### src/rtl/btn_debounce_multi.sv
// Multi-channel push-button conditioner: 2-flop sync, tick-sampled debounce,
// registered press/release strobes and a one-shot long-press strobe per channel.
module btn_debounce_multi #(
   parameter int N_CH       = 4,
   parameter int TICK_DIV   = 100000,
   parameter int STABLE_CNT = 8,
   parameter int LONG_CNT   = 1000
) (
   input  logic            clk,
   input  logic            rst_n,
   input  logic [N_CH-1:0] btn_in,
   output logic [N_CH-1:0] btn_level,
   output logic [N_CH-1:0] btn_press,
   output logic [N_CH-1:0] btn_release,
   output logic [N_CH-1:0] btn_long,
   output logic            tick
);

   localparam int TW = $clog2(TICK_DIV);
   localparam int DW = $clog2(STABLE_CNT + 1);
   localparam logic [TW-1:0] TICK_LAST = TW'(TICK_DIV - 1);
   localparam logic [DW-1:0] DCNT_LAST = DW'(STABLE_CNT - 1);

   logic [TW-1:0]   r_tcnt;
   logic            w_tick;
   logic [N_CH-1:0] r_sync1;
   logic [N_CH-1:0] r_sync2;
   logic [DW-1:0]   r_dcnt [N_CH];
   logic [N_CH-1:0] r_level;
   logic [N_CH-1:0] r_press;
   logic [N_CH-1:0] r_release;
   logic [N_CH-1:0] w_flip;

   // Shared sample tick
   always_ff @(posedge clk or negedge rst_n) begin
      if (!rst_n) begin
         r_tcnt <= '0;
      end else if (w_tick) begin
         r_tcnt <= '0;
      end else begin
         r_tcnt <= r_tcnt + TW'(1);
      end
   end

   assign w_tick = (r_tcnt == TICK_LAST);
   assign tick   = w_tick;

   always_ff @(posedge clk or negedge rst_n) begin
      if (!rst_n) begin
         r_sync1 <= '0;
         r_sync2 <= '0;
      end else begin
         r_sync1 <= btn_in;
         r_sync2 <= r_sync1;
      end
   end

   // A channel flips on the tick that completes STABLE_CNT disagreeing samples
   always_comb begin
      w_flip = '0;
      for (int i = 0; i < N_CH; i++) begin
         w_flip[i] = w_tick && (r_sync2[i] != r_level[i]) && (r_dcnt[i] == DCNT_LAST);
      end
   end

   always_ff @(posedge clk or negedge rst_n) begin
      if (!rst_n) begin
         for (int i = 0; i < N_CH; i++) begin
            r_dcnt[i] <= '0;
         end
      end else if (w_tick) begin
         for (int i = 0; i < N_CH; i++) begin
            if ((r_sync2[i] == r_level[i]) || w_flip[i]) begin
               r_dcnt[i] <= '0;
            end else begin
               r_dcnt[i] <= r_dcnt[i] + DW'(1);
            end
         end
      end
   end

   always_ff @(posedge clk or negedge rst_n) begin
      if (!rst_n) begin
         r_level   <= '0;
         r_press   <= '0;
         r_release <= '0;
      end else begin
         r_level   <= r_level ^ w_flip;
         r_press   <= w_flip & ~r_level;
         r_release <= w_flip & r_level;
      end
   end

   assign btn_level   = r_level;
   assign btn_press   = r_press;
   assign btn_release = r_release;

   generate
      if (LONG_CNT > 0) begin : g_long
         localparam int HW = $clog2(LONG_CNT + 1);
         localparam logic [HW-1:0] HCNT_MAX = HW'(LONG_CNT);
         localparam logic [HW-1:0] HCNT_PRE = HW'(LONG_CNT - 1);

         logic [HW-1:0]   r_hcnt [N_CH];
         logic [N_CH-1:0] r_long;

         // Hold counter saturates so the strobe fires only once per hold
         always_ff @(posedge clk or negedge rst_n) begin
            if (!rst_n) begin
               r_long <= '0;
               for (int i = 0; i < N_CH; i++) begin
                  r_hcnt[i] <= '0;
               end
            end else begin
               for (int i = 0; i < N_CH; i++) begin
                  r_long[i] <= 1'b0;
                  if (w_flip[i] && r_level[i]) begin
                     r_hcnt[i] <= '0;
                  end else if (w_tick && r_level[i] && (r_hcnt[i] != HCNT_MAX)) begin
                     r_hcnt[i] <= r_hcnt[i] + HW'(1);
                     r_long[i] <= (r_hcnt[i] == HCNT_PRE);
                  end
               end
            end
         end

         assign btn_long = r_long;
      end else begin : g_no_long
         assign btn_long = '0;
      end
   endgenerate

endmodule

### config.mk
export PLATFORM = asap7
export DESIGN_NAME = btn_debounce_multi
export DESIGN_NICKNAME = d
export VERILOG_FILES = /design/src/rtl/btn_debounce_multi.sv
export SDC_FILE = /design/constraint.sdc
export NUM_CORES = 1
export LEC_CHECK = 0
export BUFFER_PORTS_ARGS = -buffer_cell BUFx2_ASAP7_75t_R
export CAP_MARGIN = 25
export CORE_MARGIN = 1.2
export CORE_UTILIZATION = 30
export CORNER = TC
export CTS_BUF_LIST = BUFx8_ASAP7_75t_R
export CTS_CLUSTER_SIZE = 25
export DETAILED_ROUTE_END_ITERATION = 12
export REMOVE_ABC_BUFFERS = 1
export SLEW_MARGIN = 15
export SYNTH_ARGS = -nofsm -noshare
export SYNTH_HDL_FRONTEND = slang
export SYNTH_SLANG_ARGS = --single-unit
### constraint.sdc
# times in ps, capacitances in fF
create_clock -name clk -period 490 [get_ports clk]
set_clock_uncertainty 15 [all_clocks]
set_input_delay 49 -clock clk [delete_from_list [all_inputs] [get_ports clk]]
set_output_delay 49 -clock clk [all_outputs]
set_load 1 [all_outputs]
==> key figures, run 1 <==
Outcome
  • Status: finished, violations left
  • Failing checks: hold timing

Yosys
  • Post-synth ARST share: 100%
  • Post-synthesis adder-cell area fraction: 0%
  • Mapped Avg Cell Area: 0.153 µm²
  • Top-count cell post-synth: DFFASRHQNx1
  • Mapped Area: 72.5 µm²
  • Largest family of logic cells by synthesized area: simple AND/OR/NAND/NOR gates
  • YS warnings: 1
  • Share of the synthesized area in the top cell type: approximately 50%
  • Count of cell types in the netlist: 28
  • Simple-Gate Fraction of Synth Area: 25.6%
  • Syn Inst Count: 474
  • XOR/XNOR Fraction of Synth Area: about 9%
  • Ys flop type: DFFASRHQNx1
  • Synth top cells by count: DFFASRHQNx1 (97), INVx1 (63), OR4x1 (33), AND2x2 (29), XOR2x2 (27)
  • #FFs+latches synth: 97
  • Leading area contributor after synthesis: DFFASRHQNx1
  • Synth area leaders: DFFASRHQNx1 (51%), XOR2x2 (6.0%), OR4x1 (4.6%)
  • Compound-Gate Fraction of Synth Area: under 10%
  • Register area share after synthesis: just over 50%

Job
  • Max Cap Violations: 0

Clock network
  • Post-CTS Setup Bufs: 0
  • CTS tree: done
  • Clock tree buffer depth: 2
  • # clock sinks: 97
  • CTS Root Cell: BUFx8
  • Total clock buffers created by CTS: 9
  • H-tree depth: 3
  • Clock transition at path regs: 19 ps
  • Clock Latency Late Sink: 56 ps

Die
  • Die X: 17.9 µm
  • Die ar.: 322 µm²
  • Core Rows: 57
  • Core ar.: 239 µm²
  • Num ports: 23
  • Die height: ~18 µm
  • Starting Density: a little under a third

Routing
  • # DRC: 0
  • Via-to-Cell Ratio: 6.55
  • Via count: 4686
  • Routed wl M3: 633 µm
  • Final WL: 1220 µm
  • Drt first-iter violations: 133
  • DR WL/cell: between 1.5 and 2 µm
  • Wire length on M4: 94 µm
  • M2 Routed Length: 470 µm
  • Antenna Nets Post-Route: 0
  • Total iterations of the first detailed-routing run: 4

Critical path
  • Most frequent CP cell: OR5x1
  • CP bufs+invs: 2
  • WP data arrival: 407 ps
  • Critical path type: flip-flop to output pin
  • Slowest stage delay, CP: 77 ps
  • Critical path required time: ~430 ps
  • Critical Path Fanout Max: 24
  • CP max stage cell: DFFASRHQNx1
  • Critical path endpoint category: output pin
  • Crit-path leading delay family: simple AND/OR/NAND/NOR gates
  • CP startpoint kind: flip-flop
  • Crit-path cells: OR5x1, OR5x1, OR2x2, INVx3, BUFx2

STA
  • Slew Viols, Final: 0
  • Setup TNS: 0 ps
  • Worst slew slack as a fraction of its limit: 31.5%
  • Hold Vio Cnt, Final: 3
  • Min Hold Slack: -5.80 ps
  • Slew @ Worst Pin: 219 ps
  • Fin crit period: 471 ps
  • Setup violators final: 0
  • Peak Freq: 2120 MHz
  • RSZ-0062 raised after global routing: false
  • Fin crit share: 96.1%

Global routing
  • GR Overflow Total: 0
  • Vias in the first global route: roughly 4300
  • GRT Overall Usage: under 10%
  • Largest net degree at the start of global routing: 61
  • First-pass GRT wire length: around 2000 µm

Power and ir drop
  • Peak VDD IR: 0.00127 V
  • Leakage power: 57.7 nW
  • P per Cell Area: 3700 mW/mm²
  • Power Total: 0.309 mW

Finish
  • Area growth from synthesis to layout: 15.1%
  • Share of cells above drive strength 1: between 20% and 30%
  • NumNets Final: around 600
  • Final Util: 35.0%
  • Antenna Cells: 0

Placed design
  • Final HPWL DP: 831 µm
  • Port Buffers: 22
  • RePlAce Congestion: 0.551

Min path
  • HP Class: primary input to async pin
cells by family after synthesis:
kind of cell / count (synthesis)
AO/OA/AOI/OAI: 61
XOR/XNOR: 40
other: 1
flip-flops: 97
buffers and inverters: 84
AND/OR/NAND/NOR: 191
timing repair:
item | 4_1_cts | 5_1_grt
hold endpoints to repair | 4 | 0
resized for setup | 0 | 1
hold buffers | 8 | 0
setup endpoints to repair | 0 | 1
worst reg2reg max path, delay by kind of cell (launching register included):
family	cells	stage delay (ps)
flops	1	77
simple gates	5	325
layout by cell type (no fill, tap or decap), types with 13 or more instances in the layout:
cell type	n
OR5x1	23
TIEHIx1	97
AND2x2	29
INVx1	63
OR3x1	26
BUFx2	29
AND3x1	16
NOR2x1	16
AO21x1	25
NAND2x1	15
XNOR2x2	13
OAI21x1	13
OR4x1	33
DFFASRHQNx1	97
XOR2x2	27
layout make-up:
| cell class | instances | area (µm²) |
|---|---|---|
| tie | 97 | 4.24 |
| clock buffer | 11 | 1.92 |
| sequential | 97 | 36.8 |
| tap | 114 | 3.32 |
| clock inverter | 5 | 0.350 |
| timing repair buffer | 34 | 2.61 |
| inverter | 65 | 2.92 |
| multi-input combinational | 292 | 31.3 |
| fill | 1129 | 155 |
power breakdown:
part | total [mW] | internal, mW | switching, mW
Clock | 0.160 | 0.0798 | 0.0803
Sequential | 0.134 | 0.134 | 0.000570
Combinational | 0.0147 | 0.00294 | 0.0118
Total | 0.309 | 0.216 | 0.0926
state kept, by name, indices dropped and copies added (netlist names):
signal         flops
r_dcnt            16
btn_level          4
g_long.r_hcnt     40
btn_press          4
r_sync2            4
r_tcnt            17
btn_release        4
r_sync1            4
btn_long           4
final timing paths:
kind                             from          endpoint  slack [ps]  cells after the start
setup / recovery            r_tcnt[0]              tick          19                      5
hold / removal                  rst_n      btn_press[1]          -6                      1
setup reg to reg            r_tcnt[0]  g_long.r_hcnt[8]          67                      5
hold reg to reg            r_sync1[3]        r_sync2[3]          32                      1
max in group asynchronous       rst_n        r_tcnt[16]         359                      2
min in group clk            btn_in[1]        r_sync1[1]          11                      3
per-layer routing:
metal | part of all wire, % | vias to the layer above | global-route usage [%]
M4 | 7.7 | 21 | 1.90
M5 | 1.6 | 0 | 1.10
M2 | 39 | 2658 | 10.4
M6 | 0 | 0 | 0
M3 | 52 | 236 | 9.86
M1 | - | 1771 | -
M7 | 0 | - | 0
stage by stage:
step | setup slack [ps] | instances | cell area [µm²]
after floorplan | 14.1 | 551 | 75.2
after global placement | 77.1 | 691 | 80.6
after detailed placement | 70.6 | 691 | 80.6
after CTS | 8.53 | 715 | 83.4
after global routing | 5.93 | 715 | 83.4
final | 19.3 | 715 | 83.4
(Power assumes the default switching activity.)
==> run 2: changes to the inputs <==
--- a/config.mk
+++ b/config.mk
@@ -13,7 +13,6 @@
 export CTS_BUF_LIST = BUFx8_ASAP7_75t_R
 export CTS_CLUSTER_SIZE = 25
 export DETAILED_ROUTE_END_ITERATION = 12
-export REMOVE_ABC_BUFFERS = 1
 export SLEW_MARGIN = 15
 export SYNTH_ARGS = -nofsm -noshare
 export SYNTH_HDL_FRONTEND = slang
==> run 2 against run 1 <==
The flow now finishes without violations. Maximum frequency increased by 0.47%. Global-route usage about the same. Sequential cell count unchanged. Clock power about the same. First-iteration DRC count decreased by 14%. Via count decreased by 0.30%. Combinational power about the same. Non-clock buffer count increased by 1. Cell count increased by 0.14%. Largest cell class unchanged.
==> key figures, run 2 (synthesized netlist as in run 1, its figures left out) <==
Routing
  • Drt first-iter violations: 115 (-14%)
  • Wire length on M4: 82 µm (-13%)
  • Via-to-Cell Ratio: 6.53 (-0.44%)
  • DR WL/cell: 1.74 µm (+1.9%)
  • M2 Routed Length: 512 µm (+8.9%)
  • Routed wl M3: 628 µm (-0.79%)
  • Final WL: 1240 µm (+2.1%)
  • # DRC: 0 (unchanged)
  • Antenna Nets Post-Route: 0 (unchanged)
  • Via count: 4672 (-0.30%)
  • Total iterations of the first detailed-routing run: 4 (unchanged)

Global routing
  • GR Overflow Total: 0 (unchanged)
  • GRT Overall Usage: 4.82% (+0.043 points)
  • Vias in the first global route: 4447 (+3.0%)
  • First-pass GRT wire length: 2070 µm (+1.5%)
  • Largest net degree at the start of global routing: 98 (+61%)

STA
  • Fin crit share: 95.6% (-0.45 points)
  • Peak Freq: 2130 MHz (+0.47%)
  • Setup TNS: 0 ps (unchanged)
  • RSZ-0062 raised after global routing: false
  • Slew @ Worst Pin: 203 ps (-16.7 ps)
  • Slew Viols, Final: 0 (unchanged)
  • Setup violators final: 0 (unchanged)
  • Worst slew slack as a fraction of its limit: 36.7% (+5.2 points)
  • Fin crit period: 469 ps (-2.20 ps)
  • Hold Vio Cnt, Final: 0 (-3)
  • Min Hold Slack: 5.18 ps (+11.0 ps)

Critical path
  • Critical path required time: 426 ps (about the same)
  • Slowest stage delay, CP: 77 ps (about the same)
  • Critical path type: flip-flop to output pin
  • Crit-path cells: OR5x1, OR5x1, OR2x2, INVx2, BUFx2
  • CP startpoint kind: flip-flop
  • WP data arrival: 405 ps (-2 ps)
  • R2R Setup Slk: 75 ps (+7 ps)
  • CP max stage cell: DFFASRHQNx1
  • Most frequent CP cell: OR5x1
  • Reg2Reg Launch Point: r_tcnt[0]
  • Worst Setup EP: tick
  • Critical Path Fanout Max: 19 (-21%)
  • Critical path endpoint category: output pin
  • Crit path from: r_tcnt[0]
  • FF-to-FF End: r_dcnt[10]
  • R2r worst-path depth: 6 (+1)

Power and ir drop
  • Logic pwr share: 4.7% (about the same)
  • P per Cell Area: 3720 mW/mm² (+0.42%)
  • Switching share of power: 30.2% (+0.25 points)
  • Clock power share: 52.1% (+0.3 points)
  • Leakage power: 57.9 nW (+0.32%)
  • Internal Power: 0.217 mW (+0.16%)
  • Reg power frac: 43.2% (-0.2 points)
  • Net switching power: 0.0939 mW (+1.4%)
  • Peak VDD IR: 0.00144 V (+14%)

Die
  • Die height: 17.9 µm (unchanged)
  • Die ar.: 322 µm² (unchanged)
  • Starting Density: 30.4% (unchanged)
  • Core ar.: 239 µm² (unchanged)
  • Die X: 17.9 µm (unchanged)
  • Num ports: 23 (unchanged)
  • Core Rows: 57 (unchanged)

Clock network
  • Clock Latency Late Sink: 57 ps (about the same)
  • CTS Root Cell: BUFx8
  • Total clock buffers created by CTS: 9 (unchanged)
  • Clock tree buffer depth: 2 (unchanged)
  • # clock sinks: 97 (unchanged)
  • H-tree depth: 3 (unchanged)
  • CTS resizes: 0 (unchanged)
  • CTS tree: done
  • Clock transition at path regs: 18 ps (about the same)
  • Post-CTS Setup Bufs: 0 (unchanged)
  • Hold Buf Count CTS: 8 (unchanged)

Finish
  • Area growth from synthesis to layout: 15.2%
  • Largest registers: g_long.r_hcnt x40, r_tcnt x17, r_dcnt x16
  • Most flop-heavy register: g_long.r_hcnt
  • FF+latch area: 36.8 µm² (unchanged)
  • Most frequent cells in the layout: DFFASRHQNx1 (97), TIEHIx1 (97), INVx1 (64)
  • NumNets Final: 603 (+0.17%)
  • Max FFs per register: 40 (unchanged)
  • Antenna Cells: 0 (unchanged)
  • Area taken by multi-input logic gates: 31.3 µm² (unchanged)
  • Number of fill cells: 1110 (-1.7%)
  • Share of cells above drive strength 1: 23.6% (-0.039 points)

Outcome
  • Status: finished, final reports clean

Min path
  • HP Class: primary input to async pin

Placed design
  • Final HPWL DP: 840 µm (+1.1%)
  • RePlAce Congestion: 0.542 (-1.6%)
  • Port Buffers: 22 (unchanged)

Job
  • Max Cap Violations: 0 (unchanged)
==> run 2: power by group through the flow <==
stage / sequential [mW] / combinational (mW) / clock [mW]
2_1_floorplan: 0.138 / 0.00769 / 0
3_3_place_gp: 0.138 / 0.0134 / 0
3_5_place_dp: 0.138 / 0.0135 / 0
4_1_cts: 0.134 / 0.0146 / 0.165
5_1_grt: 0.134 / 0.0160 / 0.172
6_report: 0.134 / 0.0147 / 0.162
==> run 2: stage by stage <==
step | cell area (µm²) | std cells | setup slack, ps | util, % | total power, mW
after detailed placement | 80.7 | 692 | 81.2 | 33.8 | 0.152
after global placement | 80.7 | 692 | 87.8 | 33.8 | 0.151
after global routing | 83.5 | 716 | 6.20 | 35.0 | 0.322
after floorplan | 76.7 | 570 | 110 | - | 0.146
after CTS | 83.5 | 716 | 19.9 | 35.0 | 0.314
final | 83.5 | 716 | 21.5 | 35.0 | 0.311
==> run 2: worst min-delay path by stage <==
stage                   endpoint  cells after the start
5_1_grt               r_sync1[1]                      3
2_1_floorplan       btn_level[0]                      0
4_1_cts               r_sync1[0]                      3
6_report       g_long.r_hcnt[38]                      2
3_5_place_dp          r_sync2[1]                      1
3_3_place_gp          r_sync2[1]                      1
==> run 2: layout make-up <==
type	count	share of cell area, %
Clock buffer	11	2.30
Timing Repair Buffer	35	3.23
Tap cell	114	3.98
Clock inverter	5	0.436
Tie cell	97	5.08
Inverter	65	3.47
Sequential cell	97	44.0
Multi-Input combinational cell	292	37.5
==> run 2: critical path: cells and delay by family, from the launching register on <==
family / cells / cell delay (ps)
AND/OR/NAND/NOR: 3 / 183
buffers and inverters: 2 / 82
flip-flops: 1 / 77
==> run 2: layer usage <==
metal | global-route usage (%) | share of wire (%)
M5 | 1.12 | 1.5
M4 | 1.50 | 6.6
M6 | 0 | 0
M7 | 0 | 0
M3 | 9.78 | 51
M2 | 11.1 | 41
==> run 3: changes to the inputs <==
--- a/config.mk
+++ b/config.mk
@@ -8,7 +8,7 @@
 export BUFFER_PORTS_ARGS = -buffer_cell BUFx2_ASAP7_75t_R
 export CAP_MARGIN = 25
 export CORE_MARGIN = 1.2
-export CORE_UTILIZATION = 30
+export CORE_UTILIZATION = 44
 export CORNER = TC
 export CTS_BUF_LIST = BUFx8_ASAP7_75t_R
 export CTS_CLUSTER_SIZE = 25
==> run 3 against run 2 <==
Routed wire length is 3.6% lower. Sequential power barely moved. Total power fell by 3.9%. Hold slack improved by 6.8 ps. Cell count is 3.2% lower. Clock-buffer cell count is 1 lower. Critical path depth did not move. Non-clock buffer count stayed put. Critical endpoint unchanged.
==> key figures, run 3 (synthesized netlist as in run 1, its figures left out) <==
Critical path
  • Critical path endpoint category: output pin
  • Critical path type: flip-flop to output pin
  • CP max stage cell: DFFASRHQNx1
  • Slowest stage delay, CP: 77 ps (about the same)
  • Crit-path leading delay family: simple AND/OR/NAND/NOR gates
  • Crit-path cells: OR5x1, OR5x1, OR2x2, INVx2, BUFx2
  • Most frequent CP cell: OR5x1
  • Critical Path Fanout Max: 19 (unchanged)
  • CP startpoint kind: flip-flop
  • Critical path required time: 426 ps (about the same)
  • CP bufs+invs: 2 (unchanged)
  • WP data arrival: 397 ps (-8 ps)

Placed design
  • RePlAce Congestion: 0.542 (-0.11%)
  • Final HPWL DP: 819 µm (-2.4%)
  • Port Buffers: 22 (unchanged)

Finish
  • NumNets Final: 603 (unchanged)
  • Max FFs per register: 40 (unchanged)
  • Largest registers: g_long.r_hcnt x40, r_tcnt x17, r_dcnt x16
  • Most frequent cells in the layout: DFFASRHQNx1 (97), TIEHIx1 (97), INVx1 (65)
  • Antenna Cells: 0 (unchanged)
  • Share of cells above drive strength 1: 23.3% (-0.29 points)
  • Area growth from synthesis to layout: 14.0%
  • Most flop-heavy register: g_long.r_hcnt

Clock network
  • # clock sinks: 97 (unchanged)
  • Clock Latency Late Sink: 55 ps (about the same)
  • CTS resizes: 0 (unchanged)
  • CTS Root Cell: BUFx8
  • Post-CTS Setup Bufs: 0 (unchanged)
  • H-tree depth: 3 (unchanged)
  • Clock transition at path regs: 17 ps (about the same)
  • Clock tree buffer depth: 2 (unchanged)
  • Total clock buffers created by CTS: 9 (unchanged)
  • CTS tree: done

Power and ir drop
  • Peak VDD IR: 0.00155 V (+7.6%)
  • Leakage power: 57.6 nW (-0.63%)
  • Power Total: 0.299 mW (-3.9%)
  • P per Cell Area: 3610 mW/mm² (-2.8%)

Routing
  • Antenna Nets Post-Route: 0 (unchanged)
  • Via-to-Cell Ratio: 6.70 (+2.7%)
  • Routed wl M3: 588 µm (-6.4%)
  • DR WL/cell: 1.73 µm (-0.42%)
  • Top Layer Used: M5
  • Drt first-iter violations: 158 (+37%)
  • Total iterations of the first detailed-routing run: 4 (unchanged)
  • Final WL: 1200 µm (-3.6%)
  • # DRC: 0 (unchanged)
  • Via count: 4643 (-0.62%)
  • M2 Routed Length: 499 µm (-2.5%)
  • Wire length on M4: 83 µm (+1.2%)

Job
  • Max Cap Violations: 0 (unchanged)

STA
  • RSZ-0062 raised after global routing: false
  • Worst slew slack as a fraction of its limit: 36.4% (-0.29 points)
  • Setup violators final: 0 (unchanged)
  • Slew Viols, Final: 0 (unchanged)
  • Slew @ Worst Pin: 204 ps (+0.915 ps)
  • Peak Freq: 2170 MHz (+1.7%)
  • Setup TNS: 0 ps (unchanged)
  • Fin crit period: 461 ps (-7.71 ps)
  • Fin crit share: 94.0% (-1.6 points)
  • Hold Vio Cnt, Final: 0 (unchanged)

Global routing
  • GRT Overall Usage: 6.52% (+1.7 points)
  • First-pass GRT wire length: 1980 µm (-4.6%)
  • GR Overflow Total: 0 (unchanged)
  • Largest net degree at the start of global routing: 67 (-32%)
  • Vias in the first global route: 4252 (-4.4%)

Die
  • Die height: 15.2 µm (-15%)
  • Num ports: 23 (unchanged)
  • Starting Density: 45.8% (+15 points)
  • Die ar.: 232 µm² (-28%)
  • Core ar.: 158 µm² (-34%)
  • Core Rows: 46 (-19%)
  • Die X: 15.2 µm (-15%)

Outcome
  • Status: finished, final reports clean

Min path
  • HP Class: primary input to async pin
==> run 3: cell count changes in the layout (fill, tap and decap cells not counted), sizes merged <==
cell	previous run	this run
BUF	46	45
==> run 3: final cells by class <==
cell class / instances / area [µm²]
tie: 97 / 4.24
inverter: 65 / 2.90
clock inverter: 5 / 0.292
clock buffer: 10 / 1.75
timing repair buffer: 35 / 2.70
fill: 842 / 75.6
tap: 92 / 2.68
multi-input combinational: 292 / 31.3
sequential: 97 / 36.8
==> run 3: report_power, final <==
part           total [mW]  leakage, nW  internal [mW]  switching (mW)
sequential          0.134         14.1          0.134        0.000621
clock               0.149         2.64         0.0723          0.0772
combinational      0.0147         40.8        0.00294          0.0117
total               0.299         57.6          0.209          0.0895
==> run 3: path summary, 6_finish.rpt <==
kind | from | end | slack, ps | cells past startpoint
worst min register to register | r_sync1[3] | r_sync2[3] | 31 | 1
max in group asynchronous | rst_n | r_tcnt[5] | 333 | 2
worst max-delay path | r_tcnt[0] | tick | 29 | 5
worst min-delay path | rst_n | g_long.r_hcnt[38] | 12 | 1
min in group clk | btn_in[2] | r_sync1[2] | 13 | 3
worst max register to register | r_tcnt[0] | g_long.r_hcnt[5] | 77 | 5
==> run 3: stage by stage <==
| step | instance area, µm² | std cells | hold slack (ps) | worst slack, ps | util [%] |
|---|---|---|---|---|---|
| final | 82.6 | 693 | 12.0 | 29.2 | 52.2 |
| after global routing | 82.6 | 693 | 10.0 | 11.1 | 52.2 |
| after CTS | 82.6 | 693 | 11.0 | 25.2 | 52.2 |
| after detailed placement | 80.0 | 670 | 31.9 | 81.5 | 50.6 |
| after global placement | 80.0 | 670 | 31.8 | 85.4 | 50.6 |
| after floorplan | 76.7 | 570 | 12.8 | 110 | - |
==> run 3: worst reg2reg max path: stages, from the launching register on <==
cell and delay (ps):
DFFASRHQNx1 77, OR5x1 75, OR5x1 57, OR2x2 51, OR5x1 92, AND2x2 40
==> run 3: layer usage <==
metal,up-vias,global-route usage (%)
M7,-,0
M6,0,0
M5,0,2.21
M4,18,1.51
M3,190,12.8
M2,2663,15.5
M1,1772,-
==> run 3: timing repair <==
item                                    4_1_cts  5_1_grt
hold buffers                                  8        0
hold endpoints to repair                      4        0
endpoints found under the setup margin        0        0
